==> src/rtl/ram4002_slave.sv <==
// ===========================================================================
// Module  : ram4002_slave
// Brief   : 4002-style RAM chip bus slave; it decodes SRC and E-page I/O
//           instructions and holds 80 nibbles of storage plus an output port.
// Rev     : 1.0  initial release
// ===========================================================================
`default_nettype none

module ram4002_slave #(
    parameter logic [1:0] Chip_id = 2'd0
) (
    input  logic       clk,
    input  logic       rst,
    input  logic       sync,
    input  logic       cm_ram,
    input  logic [3:0] data_in,
    output logic [3:0] data_out,
    output logic       data_oe,
    output logic [3:0] port_out
);

    typedef enum logic [2:0] {
        PH_A1 = 3'd0,
        PH_A2 = 3'd1,
        PH_A3 = 3'd2,
        PH_M1 = 3'd3,
        PH_M2 = 3'd4,
        PH_X1 = 3'd5,
        PH_X2 = 3'd6,
        PH_X3 = 3'd7
    } phase_t;

    localparam logic [3:0] c_opr_io = 4'b1110;
    localparam logic [3:0] c_wrm    = 4'b0000;
    localparam logic [3:0] c_wmp    = 4'b0001;
    localparam logic [3:0] c_sbm    = 4'b1000;
    localparam logic [3:0] c_rdm    = 4'b1001;
    localparam logic [3:0] c_adm    = 4'b1011;

    phase_t     r_phase;
    logic       r_aligned;
    logic       r_selected;
    logic       r_src_pending;
    logic       r_io_pending;
    logic [1:0] r_reg_idx;
    logic [3:0] r_char_idx;
    logic [3:0] r_opr;
    logic [3:0] r_opa;

    // Storage is deliberately left without reset.
    logic [3:0] r_main   [0:63];
    logic [3:0] r_status [0:15];

    logic       w_early_sync;
    logic       w_act;
    logic       w_is_wrm;
    logic       w_is_wmp;
    logic       w_is_wrn;
    logic       w_is_rdm;
    logic       w_is_rdn;
    logic       w_exec_x2;
    logic       w_drive_x1;
    logic [5:0] w_main_addr;
    logic [3:0] w_stat_addr;
    logic [3:0] w_rd_data;

    // A sync outside X3 aborts whatever the current instruction was doing.
    assign w_early_sync = sync && (r_phase != PH_X3);
    assign w_act        = r_aligned && !w_early_sync;

    assign w_is_wrm = (r_opa == c_wrm);
    assign w_is_wmp = (r_opa == c_wmp);
    assign w_is_wrn = (r_opa[3:2] == 2'b01);
    assign w_is_rdm = (r_opa == c_sbm) || (r_opa == c_rdm) || (r_opa == c_adm);
    assign w_is_rdn = (r_opa[3:2] == 2'b11);

    assign w_main_addr = {r_reg_idx, r_char_idx};
    assign w_stat_addr = {r_reg_idx, r_opa[1:0]};
    assign w_rd_data   = w_is_rdn ? r_status[w_stat_addr] : r_main[w_main_addr];

    assign w_exec_x2  = w_act && r_io_pending && (r_phase == PH_X2);
    assign w_drive_x1 = w_act && r_io_pending && (r_phase == PH_X1) && (w_is_rdm || w_is_rdn);

    always_ff @(posedge clk or posedge rst) begin
        if (rst) begin
            r_phase       <= PH_X3;
            r_aligned     <= 1'b0;
            r_selected    <= 1'b0;
            r_src_pending <= 1'b0;
            r_io_pending  <= 1'b0;
            r_reg_idx     <= 2'd0;
            r_char_idx    <= 4'd0;
            r_opr         <= 4'd0;
            r_opa         <= 4'd0;
            data_out      <= 4'h0;
            data_oe       <= 1'b0;
            port_out      <= 4'h0;
        end else begin
            if (sync) begin
                r_phase   <= PH_A1;
                r_aligned <= 1'b1;
            end else if (r_phase != PH_X3) begin
                r_phase <= phase_t'(r_phase + 3'd1);
            end

            // Read data is launched on the X1->X2 edge so it is on the bus for X2 only.
            data_oe  <= w_drive_x1;
            data_out <= w_drive_x1 ? w_rd_data : 4'h0;

            if (w_exec_x2 && w_is_wmp) begin
                port_out <= data_in;
            end

            if (w_early_sync) begin
                r_src_pending <= 1'b0;
                r_io_pending  <= 1'b0;
            end else if (r_aligned) begin
                case (r_phase)
                    PH_M1: begin
                        r_opr <= data_in;
                    end
                    PH_M2: begin
                        if (cm_ram && (r_opr == c_opr_io) && r_selected) begin
                            r_opa        <= data_in;
                            r_io_pending <= 1'b1;
                        end else begin
                            r_io_pending <= 1'b0;
                        end
                    end
                    PH_X2: begin
                        if (cm_ram) begin
                            r_reg_idx     <= data_in[1:0];
                            r_selected    <= (data_in[3:2] == Chip_id);
                            r_src_pending <= 1'b1;
                        end else begin
                            r_src_pending <= 1'b0;
                        end
                    end
                    PH_X3: begin
                        if (r_src_pending && r_selected) begin
                            r_char_idx <= data_in;
                        end
                        r_src_pending <= 1'b0;
                        r_io_pending  <= 1'b0;
                    end
                    default: begin
                    end
                endcase
            end
        end
    end

    always_ff @(posedge clk) begin
        if (w_exec_x2 && !rst) begin
            if (w_is_wrm) begin
                r_main[w_main_addr] <= data_in;
            end
            if (w_is_wrn) begin
                r_status[w_stat_addr] <= data_in;
            end
        end
    end

endmodule

`default_nettype wire

==> config.mk <==
export PLATFORM = ihp-sg13g2
export DESIGN_NAME = ram4002_slave
export DESIGN_NICKNAME = d
export VERILOG_FILES = /design/src/rtl/ram4002_slave.sv
export SDC_FILE = /design/constraint.sdc
export NUM_CORES = 1
export LEC_CHECK = 0
export BUFFER_PORTS_ARGS = -buffer_cell sg13g2_buf_2
export CORE_MARGIN = 35
export CORE_UTILIZATION = 49
export CTS_CLUSTER_DIAMETER = 100
export CTS_CLUSTER_SIZE = 5
export DETAILED_ROUTE_END_ITERATION = 7
export PLACE_DENSITY = 0.66
export SLEW_MARGIN = 20
export SYNTH_ARGS = -nofsm -noshare
export SYNTH_HDL_FRONTEND = slang
export SYNTH_SLANG_ARGS = --single-unit
==> constraint.sdc <==
create_clock -name clk -period 1.9 [get_ports clk]
set_clock_uncertainty 0.2 [all_clocks]
set_input_delay 0.38 -clock clk [delete_from_list [all_inputs] [get_ports clk]]
set_output_delay 0.38 -clock clk [all_outputs]
set_load 0.05 [all_outputs]
==> ihp-sg13g2_excerpts/config.mk <==
# Some lines of ihp-sg13g2/config.mk
# The design's config.mk overrides what is set with ?=.
export DONT_USE_CELLS += \
sg13g2_lgcp_1 \
sg13g2_sighold \
sg13g2_slgcp_1 \
sg13g2_dfrbp_2
export CORE_MARGIN ?= 17.5
export PLACE_DENSITY ?= 0.65
export MIN_ROUTING_LAYER    ?= Metal2
export MAX_ROUTING_LAYER    ?= Metal5
==> ihp-sg13g2_excerpts/tech.lef <==
# Some lines of ihp-sg13g2/lef/sg13g2_tech.lef
LAYER Metal2
  TYPE ROUTING ;
  DIRECTION VERTICAL ;
  PITCH 0.48 ;
  WIDTH 0.20 ;
END Metal2
LAYER Metal3
  TYPE ROUTING ;
  DIRECTION HORIZONTAL ;
  PITCH 0.42 ;
  WIDTH 0.20 ;
END Metal3
LAYER Metal4
  TYPE ROUTING ;
  DIRECTION VERTICAL ;
  PITCH 0.48 ;
  WIDTH 0.20 ;
END Metal4
LAYER Metal5
  TYPE ROUTING ;
  DIRECTION HORIZONTAL ;
  PITCH 0.42 ;
  WIDTH 0.20 ;
END Metal5
# Some lines of ihp-sg13g2/lef/sg13g2_stdcell.lef
SITE CoreSite
  CLASS CORE ;
  SIZE 0.48 BY 3.78 ;
END CoreSite
==> ihp-sg13g2_excerpts/setRC.tcl <==
# Some lines of ihp-sg13g2/setRC.tcl
# Resistance in kohm and capacitance in pF, per um of wire. Final timing uses extracted values instead.
set_layer_rc -layer Metal2 -resistance 2.53519E-03 -capacitance 1.69121E-04
set_layer_rc -layer Metal3 -resistance 1.54329E-03 -capacitance 1.82832E-04
set_layer_rc -layer Metal4 -resistance 6.31424E-04 -capacitance 1.66454E-04
set_layer_rc -layer Metal5 -resistance 6.84051E-04 -capacitance 8.57431E-05
set_wire_rc -signal -resistance 2.07259E-03 -capacitance 1.73072E-04
set_wire_rc -clock -resistance 2.48603E-03 -capacitance 1.44812E-04
==> ihp-sg13g2_excerpts/cells.lib <==
/* Excerpt of the cell library that the flow read, with its values unchanged. It holds, for a
   selection of cell families, the type with the most instances after synthesis. It also covers part
   of the worst setup path after synthesis. Some of that path's arcs have their delay table, with
   only the index points near the path's slews and loads. Of an arc's conditions, only those that
   set its delay on the path are kept. Other cells, attributes and tables are omitted. */
/* ihp-sg13g2/lib/sg13g2_stdcell_typ_1p20V_25C.lib */
library (sg13g2_stdcell_typ_1p20V_25C) {
  delay_model : table_lookup;
  capacitive_load_unit (1,pf);
  leakage_power_unit : "1pW";
  time_unit : "1ns";
  voltage_unit : "1V";
  nom_temperature : 25;
  nom_voltage : 1.2;
  operating_conditions (sg13g2_stdcell_typ_1p20V_25C) {
    process : 1;
    temperature : 25;
    voltage : 1.2;
  }
  lu_table_template (TIMING_DELAY_7x7ds1) {
    variable_1 : input_net_transition;
    variable_2 : total_output_net_capacitance;
  }
  cell (sg13g2_a22oi_1) {
    area : 10.8486;
    cell_leakage_power : 138.865;
    pin (Y) {
      direction : "output";
      function : "!((A1*A2)+(B1*B2))";
    }
    pin (A1) {
      direction : "input";
      capacitance : 0.00310361;
    }
    pin (A2) {
      direction : "input";
      capacitance : 0.00309569;
    }
    pin (B1) {
      direction : "input";
      capacitance : 0.00303787;
    }
    pin (B2) {
      direction : "input";
      capacitance : 0.00301539;
    }
  }
  cell (sg13g2_buf_1) {
    area : 7.2576;
    cell_leakage_power : 110.317;
    pin (X) {
      direction : "output";
      function : "A";
    }
    pin (A) {
      direction : "input";
      capacitance : 0.00226339;
    }
  }
  cell (sg13g2_buf_4) {
    area : 14.5152;
    pin (X) {
      direction : "output";
      function : "A";
      timing () {
        related_pin : "A";
        timing_sense : positive_unate;
        timing_type : combinational;
        cell_fall (TIMING_DELAY_7x7ds1) {
          index_1 ("0.0186, 0.0966");
          index_2 ("0.001, 0.0936");
          values ( \
            "0.0624446, 0.126646", \
            "0.0998451, 0.165055" \
          );
        }
      }
    }
    pin (A) {
      direction : "input";
      capacitance : 0.00370215;
    }
  }
  cell (sg13g2_dfrbpq_1) {
    area : 48.9888;
    cell_leakage_power : 510.516;
    pin (Q) {
      direction : "output";
      function : "IQ";
    }
    pin (CLK) {
      direction : "input";
      capacitance : 0.00276968;
    }
    pin (D) {
      direction : "input";
      capacitance : 0.00141962;
    }
    pin (RESET_B) {
      direction : "input";
      capacitance : 0.00508666;
    }
    ff (IQ,IQN) {
      clear : "RESET_B'";
      clocked_on : "CLK";
      next_state : "D";
    }
  }
  cell (sg13g2_inv_1) {
    area : 5.4432;
    pin (Y) {
      direction : "output";
      function : "!(A)";
      timing () {
        related_pin : "A";
        timing_sense : negative_unate;
        timing_type : combinational;
        cell_rise (TIMING_DELAY_7x7ds1) {
          index_1 ("0.0186, 0.0966");
          index_2 ("0.108, 0.18");
          values ( \
            "0.318905, 0.518173", \
            "0.363448, 0.563548" \
          );
        }
      }
    }
    pin (A) {
      direction : "input";
      capacitance : 0.00286745;
    }
  }
  cell (sg13g2_mux2_1) {
    area : 18.144;
    cell_leakage_power : 246.339;
    pin (X) {
      direction : "output";
      function : "(!S*A0)+(S*A1)";
      timing () {
        related_pin : "S";
        timing_sense : negative_unate;
        timing_type : combinational;
        when : "(A0 * !A1)";
        cell_fall (TIMING_DELAY_7x7ds1) {
          index_1 ("0.0966, 0.174");
          index_2 ("0.001, 0.0234");
          values ( \
            "0.171992, 0.237997", \
            "0.193266, 0.259153" \
          );
        }
      }
    }
    pin (A0) {
      direction : "input";
      capacitance : 0.00278055;
    }
    pin (A1) {
      direction : "input";
      capacitance : 0.00288461;
    }
    pin (S) {
      direction : "input";
      capacitance : 0.00505031;
    }
  }
  cell (sg13g2_nand2_1) {
    area : 7.2576;
    pin (Y) {
      direction : "output";
      function : "!(A*B)";
      timing () {
        related_pin : "A";
        timing_sense : negative_unate;
        timing_type : combinational;
        cell_fall (TIMING_DELAY_7x7ds1) {
          index_1 ("0.3294, 0.6408");
          index_2 ("0.001, 0.0234");
          values ( \
            "0.083334, 0.257155", \
            "0.108238, 0.339725" \
          );
        }
      }
    }
    pin (A) {
      direction : "input";
      capacitance : 0.00288593;
    }
    pin (B) {
      direction : "input";
      capacitance : 0.00297812;
    }
  }
  cell (sg13g2_nand3_1) {
    area : 9.072;
    pin (Y) {
      direction : "output";
      function : "!(A*B*C)";
      timing () {
        related_pin : "C";
        timing_sense : negative_unate;
        timing_type : combinational;
        cell_fall (TIMING_DELAY_7x7ds1) {
          index_1 ("0.174, 0.3294");
          index_2 ("0.001, 0.0234, 0.039");
          values ( \
            "0.099889, 0.250183, 0.344842", \
            "0.123249, 0.295429, 0.395541" \
          );
        }
      }
    }
    pin (A) {
      direction : "input";
      capacitance : 0.00287977;
    }
    pin (B) {
      direction : "input";
      capacitance : 0.00300949;
    }
    pin (C) {
      direction : "input";
      capacitance : 0.00297917;
    }
  }
  cell (sg13g2_nor2_2) {
    area : 10.8864;
    cell_leakage_power : 165.861;
    pin (Y) {
      direction : "output";
      function : "!(A+B)";
      timing () {
        related_pin : "B";
        timing_sense : negative_unate;
        timing_type : combinational;
        cell_rise (TIMING_DELAY_7x7ds1) {
          index_1 ("0.0186, 0.0966");
          index_2 ("0.001, 0.0234");
          values ( \
            "0.0310609, 0.0993172", \
            "0.0515849, 0.133242" \
          );
        }
      }
    }
    pin (A) {
      direction : "input";
      capacitance : 0.00580332;
    }
    pin (B) {
      direction : "input";
      capacitance : 0.00560432;
    }
  }
  cell (sg13g2_nor4_2) {
    area : 21.7728;
    pin (Y) {
      direction : "output";
      function : "!(A+B+C+D)";
      timing () {
        related_pin : "D";
        timing_sense : negative_unate;
        timing_type : combinational;
        cell_rise (TIMING_DELAY_7x7ds1) {
          index_1 ("0.0186, 0.0966, 0.174");
          index_2 ("0.001, 0.0468, 0.078");
          values ( \
            "0.0622659, 0.339914, 0.524625", \
            "0.0865372, 0.365531, 0.550956", \
            "0.10441, 0.392836, 0.578081" \
          );
        }
      }
    }
    pin (A) {
      direction : "input";
      capacitance : 0.00575888;
    }
    pin (B) {
      direction : "input";
      capacitance : 0.00571716;
    }
    pin (C) {
      direction : "input";
      capacitance : 0.00567206;
    }
    pin (D) {
      direction : "input";
      capacitance : 0.00553397;
    }
  }
}
Word level (Yosys, flattened, before mapping)
Memories as Yosys holds them, arrays and structs flattened.
Index checks and enable logic that the tools add are counted.
W data, S select, Z words.
{"block": "classes", "mux": 18, "n_reduce_logical": 28, "bitwise_logic": 1, "eq_ne": 13, "addsub": 1}
{"op": "$eq A4 B4 Y1 const B", "count": 4}
{"op": "$eq A3 B3 Y1 const B", "count": 4}
{"op": "$mux W1", "count": 12}
{"op": "$reduce_and A4 Y1", "count": 3}
{"op": "$logic_and A1 B1 Y1", "count": 11}
{"op": "$mux W4", "count": 2}
{"op": "$mux W3", "count": 2}
{"op": "$reduce_bool A3 Y1", "count": 2}
{"op": "$eq A4 B1 Y1 const B", "count": 1}
{"op": "$logic_not A4 Y1", "count": 1}
{"op": "$pmux W1 S2", "count": 2}
{"op": "$reduce_and A2 Y1", "count": 2}
{"op": "$reduce_bool A2 Y1", "count": 2}
{"op": "$add A3 B1 Y3 const B", "count": 1}
{"op": "$eq A3 B2 Y1 const B", "count": 1}
{"op": "$logic_or A1 B1 Y1", "count": 3}
{"op": "$ne A3 B3 Y1 const B", "count": 1}
{"op": "$reduce_and A3 Y1", "count": 1}
{"op": "$eq A2 B1 Y1 const B", "count": 1}
{"op": "$eq A2 B2 Y1 const B", "count": 1}
{"op": "$logic_not A1 Y1", "count": 2}
{"op": "$logic_not A2 Y1", "count": 1}
{"op": "$not A1 Y1", "count": 1}
{"block": "totals", "reg_bits": 30, "mem_bits_rw": 320, "output_inout_bits": 9, "elab_cells": 75, "inputBits": 8, "mem_count": 2}
{"name": "r_main", "words": 64, "width": 4, "rd": 1, "rd_clocked_by_memory_dff": 0, "wr": 1, "line_no": "51", "source": "logic [3:0] r_main [0:63];"}
{"name": "r_status", "words": 16, "width": 4, "rd": 1, "rd_clocked_by_memory_dff": 0, "wr": 1, "line_no": "52", "source": "logic [3:0] r_status [0:15];"}

Logic depth before layout (Yosys ltp)
{"block": "depth", "ltp_word": 9, "depth_mapped": 9, "mapped_depth_nobuf": 6}

Worst setup path after synthesis
OpenSTA, ideal clock, no wires.
{"block": "synth_path", "kind": "input -> register", "start": "in rst", "end": "mem r_main[14][3]", "setup_time_ps": 122, "t_required_ps": 1578, "slack_ps": -153, "n_path_buf": 1, "path_stages": 7, "arrival_ps": 1731, "cell_sequence": "inv_1 -> nand2_1 -> nor4_2 -> nand3_1 -> buf_4 -> nor2_2 -> mux2_1"}
{"block": "synth_via", "elab_chain_cells": 4}
{"element": "start: declaration", "line_no": "13", "source": "input logic rst,"}
{"element": "$logic_not A1 Y1", "line_no": "154", "source": "if (w_exec_x2 && !rst) begin"}
{"element": "$logic_and A1 B1 Y1", "line_no": "154"}
{"element": "$mux W1", "line_no": "154"}
{"element": "$mux W1 (not written as such)", "line_no": "156", "source": "r_main[w_main_addr] <= data_in;"}
{"element": "end: declaration", "line_no": "51"}
No other way between the ends.

Worst setup path after layout
{"block": "layout_path", "start": "reg r_reg_idx[1]", "end": "mem r_main[7][3]"}
{"element": "start: declaration", "line_no": "45", "source": "logic [1:0] r_reg_idx;"}
{"element": "start signal: assignment", "line_no": "132", "source": "r_reg_idx <= data_in[1:0];"}
No word-level cell before the write port.

Use of the excerpt's cells after synthesis
{"cell": "mux2_1", "count": 381, "area_um2": 6912.9}
{"cell": "dfrbpq_1", "count": 350, "area_um2": 17146.1}
{"cell": "buf_1", "count": 92, "area_um2": 667.7}
{"cell": "nor2_2", "count": 44, "area_um2": 479.0}
{"cell": "a22oi_1", "count": 42, "area_um2": 455.6}
{"cell": "nand2_1", "count": 20, "area_um2": 145.2}
{"cell": "nand3_1", "count": 18, "area_um2": 163.3}
{"cell": "inv_1", "count": 7, "area_um2": 38.1}
{"cell": "buf_4", "count": 6, "area_um2": 87.1}
{"cell": "nor4_2", "count": 2, "area_um2": 43.5}
{"cell": "types not in the excerpt (22)", "count": 265, "area_um2": 4020.7}
{"cell": "all cells", "count": 1227, "area_um2": 30159.2}

Cell delays on the worst setup path before layout
OpenSTA, ideal clock, no wires.
{"block": "synth_launch", "kind": "input -> register", "port_arrival_ns": 0.3800}
{"cell": "inv_1", "arc": "A to Y", "edges": "fall to rise", "in_slew_ns": 0.0000, "fanout": 31, "output_load_pF": 0.1558, "cell_delay_ns": 0.4405}
{"cell": "nand2_1", "arc": "A to Y", "edges": "rise to fall", "in_slew_ns": 0.6324, "fanout": 1, "output_load_pF": 0.0054, "cell_delay_ns": 0.1522}
{"cell": "nor4_2", "arc": "D to Y", "edges": "fall to rise", "in_slew_ns": 0.1282, "fanout": 8, "output_load_pF": 0.0227, "cell_delay_ns": 0.2279}
{"cell": "nand3_1", "arc": "C to Y", "edges": "rise to fall", "in_slew_ns": 0.2550, "fanout": 1, "output_load_pF": 0.0036, "cell_delay_ns": 0.1304}
{"cell": "buf_4", "arc": "A to X", "edges": "fall to fall", "in_slew_ns": 0.0749, "fanout": 8, "output_load_pF": 0.0437, "cell_delay_ns": 0.1194}
{"cell": "nor2_2", "arc": "B to Y", "edges": "fall to rise", "in_slew_ns": 0.0487, "fanout": 4, "output_load_pF": 0.0204, "cell_delay_ns": 0.1025}
{"cell": "mux2_1", "arc": "S to X", "edges": "rise to fall", "in_slew_ns": 0.1125, "fanout": 1, "output_load_pF": 0.0014, "cell_delay_ns": 0.1776}
{"block": "synth_capture", "arrival_ns": 1.7306, "t_required_ns": 1.5777, "slack_ns": -0.1528}

==> results_dict.tcl <==
set metrics [dict create \
    start_util_pct 50.34 \
    hold_viol 0 \
    synthMuxAreaShare_pct 28.48 \
    ios 17 \
    yosys.area_share.xor_xnor_pct 0 \
    yosysSeqAreaShare_pct 56.85 \
    die_y_um 318.1 \
    ir_drop_mv 6.651 \
    dr.pass1.iters 4 \
    wire_per_inst_um 34.61 \
    taps 0 \
    grt_pass1_wl_mm 91.06 \
    cp-start-kind "register" \
    synth-seq-cells 350 \
    cts_buffers 87 \
    wl_mm 61.02 \
    violations "fanout limit" \
    p_total_mw 20.52 \
    rsz0062_at_grt "true" \
    cts_max_path_buffers 3 \
    maxCapViolations 0 \
    area_delta_synth_final_pct 27.65 \
    dpl.hpwl_mm 45.69 \
    vias 10830 \
    p_leak_nw 1659 \
    drive_gt1_share_pct 17.30 \
    r2r_cells 5 \
    die-area_um2 101200 \
    cts.sink_count 350 \
    ys.warnings.count 1 \
    synthSimpleGateAreaFrac_pct 6.888 \
    grt_max_degree 17 \
    fmax_ghz 0.5403 \
    drc 0 \
    grt_pass1_vias 11830 \
    clock_tree.root_cell "buf_8" \
    antenna_cells 0 \
    final_area_um2 38500 \
    drt_iter0_drc 541 \
    clk_latency_ns 0.40 \
    portBuffers 16 \
    status "finished, violations left" \
    nets 1763 \
    detail-route-antenna-nets 0 \
    cts_tree "done" \
    yosysUniqueCellTypes 32 \
    min_delay_path_depth 2 \
    grt-ovfl-total 0 \
    critPathMaxFanout 7 \
    antenna_found_initial 0 \
    clkTransAtPathRegs_ns 0.02 \
    setup_viol 0 \
    worst_pin_slew_ns 0.5990 \
    period_share_pct 97.42 \
    p_per_area_nw_per_um2 533.0 \
    synth_compound_area_share_pct 4.405 \
    syn_area_per_cell_um2 24.58 \
    dpl_cell_area_um2 33930 \
    hold_class "in -> reg" \
    worst-endpoint-required_ns 1.98 \
    drv_slew 0 \
    ctsHtreeMaxLevel 4 \
    synth_comb_area_leader "multiplexers" \
    routabilityCongestion 0.4617 \
    syn_inst 1227 \
    slew_headroom_pct 76.11 \
    placement_rows 64 \
    crit_type "reg -> reg" \
    grt_util_all_layers_pct 7.777 \
    drt-vias-per-instance 6.141 \
    fin_crit_ns 1.851 \
    drv_fanout 1 \
    die_width_um 318.1 \
    core_area_um2 59920 \
    cp.arrival_ns 1.93 \
    endpoint_kind "register" \
    synth.cell_area_um2 30160 \
]
-- sequential cells by signal, indices dropped and copies added, names as in the netlist, 3 cells and up --
signal	count
data_out	4
r_main	256
r_phase	3
r_opr	4
r_status	64
r_opa	4
r_char_idx	4
port_out	4
-- report_power, final --
part	total, mW	internal, mW	switching, mW
Combinational	0.325	0.0863	0.238
Clock	10.2	7.34	2.81
Sequential	10.0	10.0	0.0192
Total	20.5	17.5	3.06
-- cells in the mapped netlist, drive strengths merged --
cell | n | share of area (%)
a21oi | 21 | 0.63
nand3 | 18 | 0.54
or4 | 1 | 0.048
nand2b | 8 | 0.24
nor4 | 2 | 0.14
or3 | 1 | 0.042
inv | 7 | 0.13
a221oi | 21 | 1.0
nor2 | 66 | 2.1
nor3 | 7 | 0.31
buf | 114 | 3.2
mux4 | 44 | 5.6
a21o | 4 | 0.17
o21ai | 36 | 1.1
tiehi | 1 | 0.024
dfrbpq | 350 | 57
nand4 | 3 | 0.11
nand2 | 55 | 1.7
a22oi | 42 | 1.5
or2 | 3 | 0.090
and2 | 10 | 0.30
and3 | 6 | 0.25
nand3b | 2 | 0.084
and4 | 8 | 0.39
nor2b | 16 | 0.48
mux2 | 381 | 23
-- final cells by class --
class                           count  area [um2]
Clock buffer                       97        4378
Fill cell                        2665       21420
Inverter                            7       39.92
Multi-Input combinational cell    755       12010
Sequential cell                   350       17160
Tie cell                          320        2322
Timing Repair Buffer              234        2593
-- per-stage QoR --
step	cells	hold WS (ns)	setup TNS (ns)	setup WS (ns)	util [%]
floorplan	1546	0.07031	0	0.1004	-
global placement	1659	0.09551	-14.12	-0.1119	56.63
detailed placement	1659	0.08835	-20.18	-0.1345	56.63
CTS	1757	0.02545	0	0.008769	64.01
global route	1763	0.02554	-0.4443	-0.02729	64.25
finish	1763	0.04698	0	0.04911	64.25
-- worst max-delay path, stage by stage (launching register included) --
cell	delay, ns
dfrbpq_1	0.26
buf_1	0.17
nor3_1	0.50
buf_1	0.25
nand2_2	0.18
mux2_1	0.17
-- repair_timing --
item,in CTS,in global routing
gates resized for setup,4,15
hold buffers,1,0
endpoints found under the hold margin,2,0
setup buffers,0,6
setup endpoints to repair,66,215
pin swaps,3,10
-- layout by cell type (no fill, tap or decap), types with 3 or more instances in the layout --
| master | n |
|---|---|
| dfrbpq_1 | 345 |
| tiehi | 320 |
| nand2_2 | 35 |
| buf_1 | 119 |
| nor2_2 | 44 |
| a21o_1 | 4 |
| inv_1 | 6 |
| a22oi_1 | 42 |
| a21oi_1 | 19 |
| buf_8 | 38 |
| buf_2 | 51 |
| a221oi_1 | 21 |
| nor3_2 | 4 |
| o21ai_1 | 36 |
| nand3_1 | 18 |
| and3_1 | 6 |
| buf_16 | 96 |
| mux2_1 | 381 |
| mux4_1 | 44 |
| buf_4 | 26 |
| nand2b_1 | 8 |
| nor2_1 | 22 |
| dfrbpq_2 | 5 |
| nor3_1 | 3 |
| nand4_1 | 3 |
| or2_1 | 3 |
| and4_1 | 8 |
| nor2b_1 | 15 |
| nand2_1 | 20 |
| and2_1 | 10 |
-- kinds of logic (layout without fill, tap and decap cells) --
logic type / Yosys count / in the layout
other: 1 / 320
flip-flops: 350 / 350
AND/OR/NAND/NOR: 206 / 206
AO/OA/AOI/OAI: 124 / 124
multiplexers: 425 / 425
buffers and inverters: 121 / 338
-- routing by layer --
layer | vias to the layer above | track usage [%] | routed length (um)
Metal3 | 184 | 13.12 | 28060
Metal2 | 5081 | 18.27 | 31390
Metal5 | - | 0 | 38
Metal1 | 5558 | - | -
Metal4 | 4 | 0.2063 | 1538
-- worst paths after layout --
path,start,to,slack (ns)
min in group asynchronous,rst,r_phase[0],0.29
max,r_reg_idx[1],r_main[7][3],0.05
min,data_in[1],r_main[40][1],0.05
max reg2reg,r_reg_idx[1],r_main[7][3],0.05
min reg2reg,r_io_pending,r_io_pending,0.09
max in group asynchronous,rst,r_phase[1],0.72
Power figures use the tool's default switching activity.
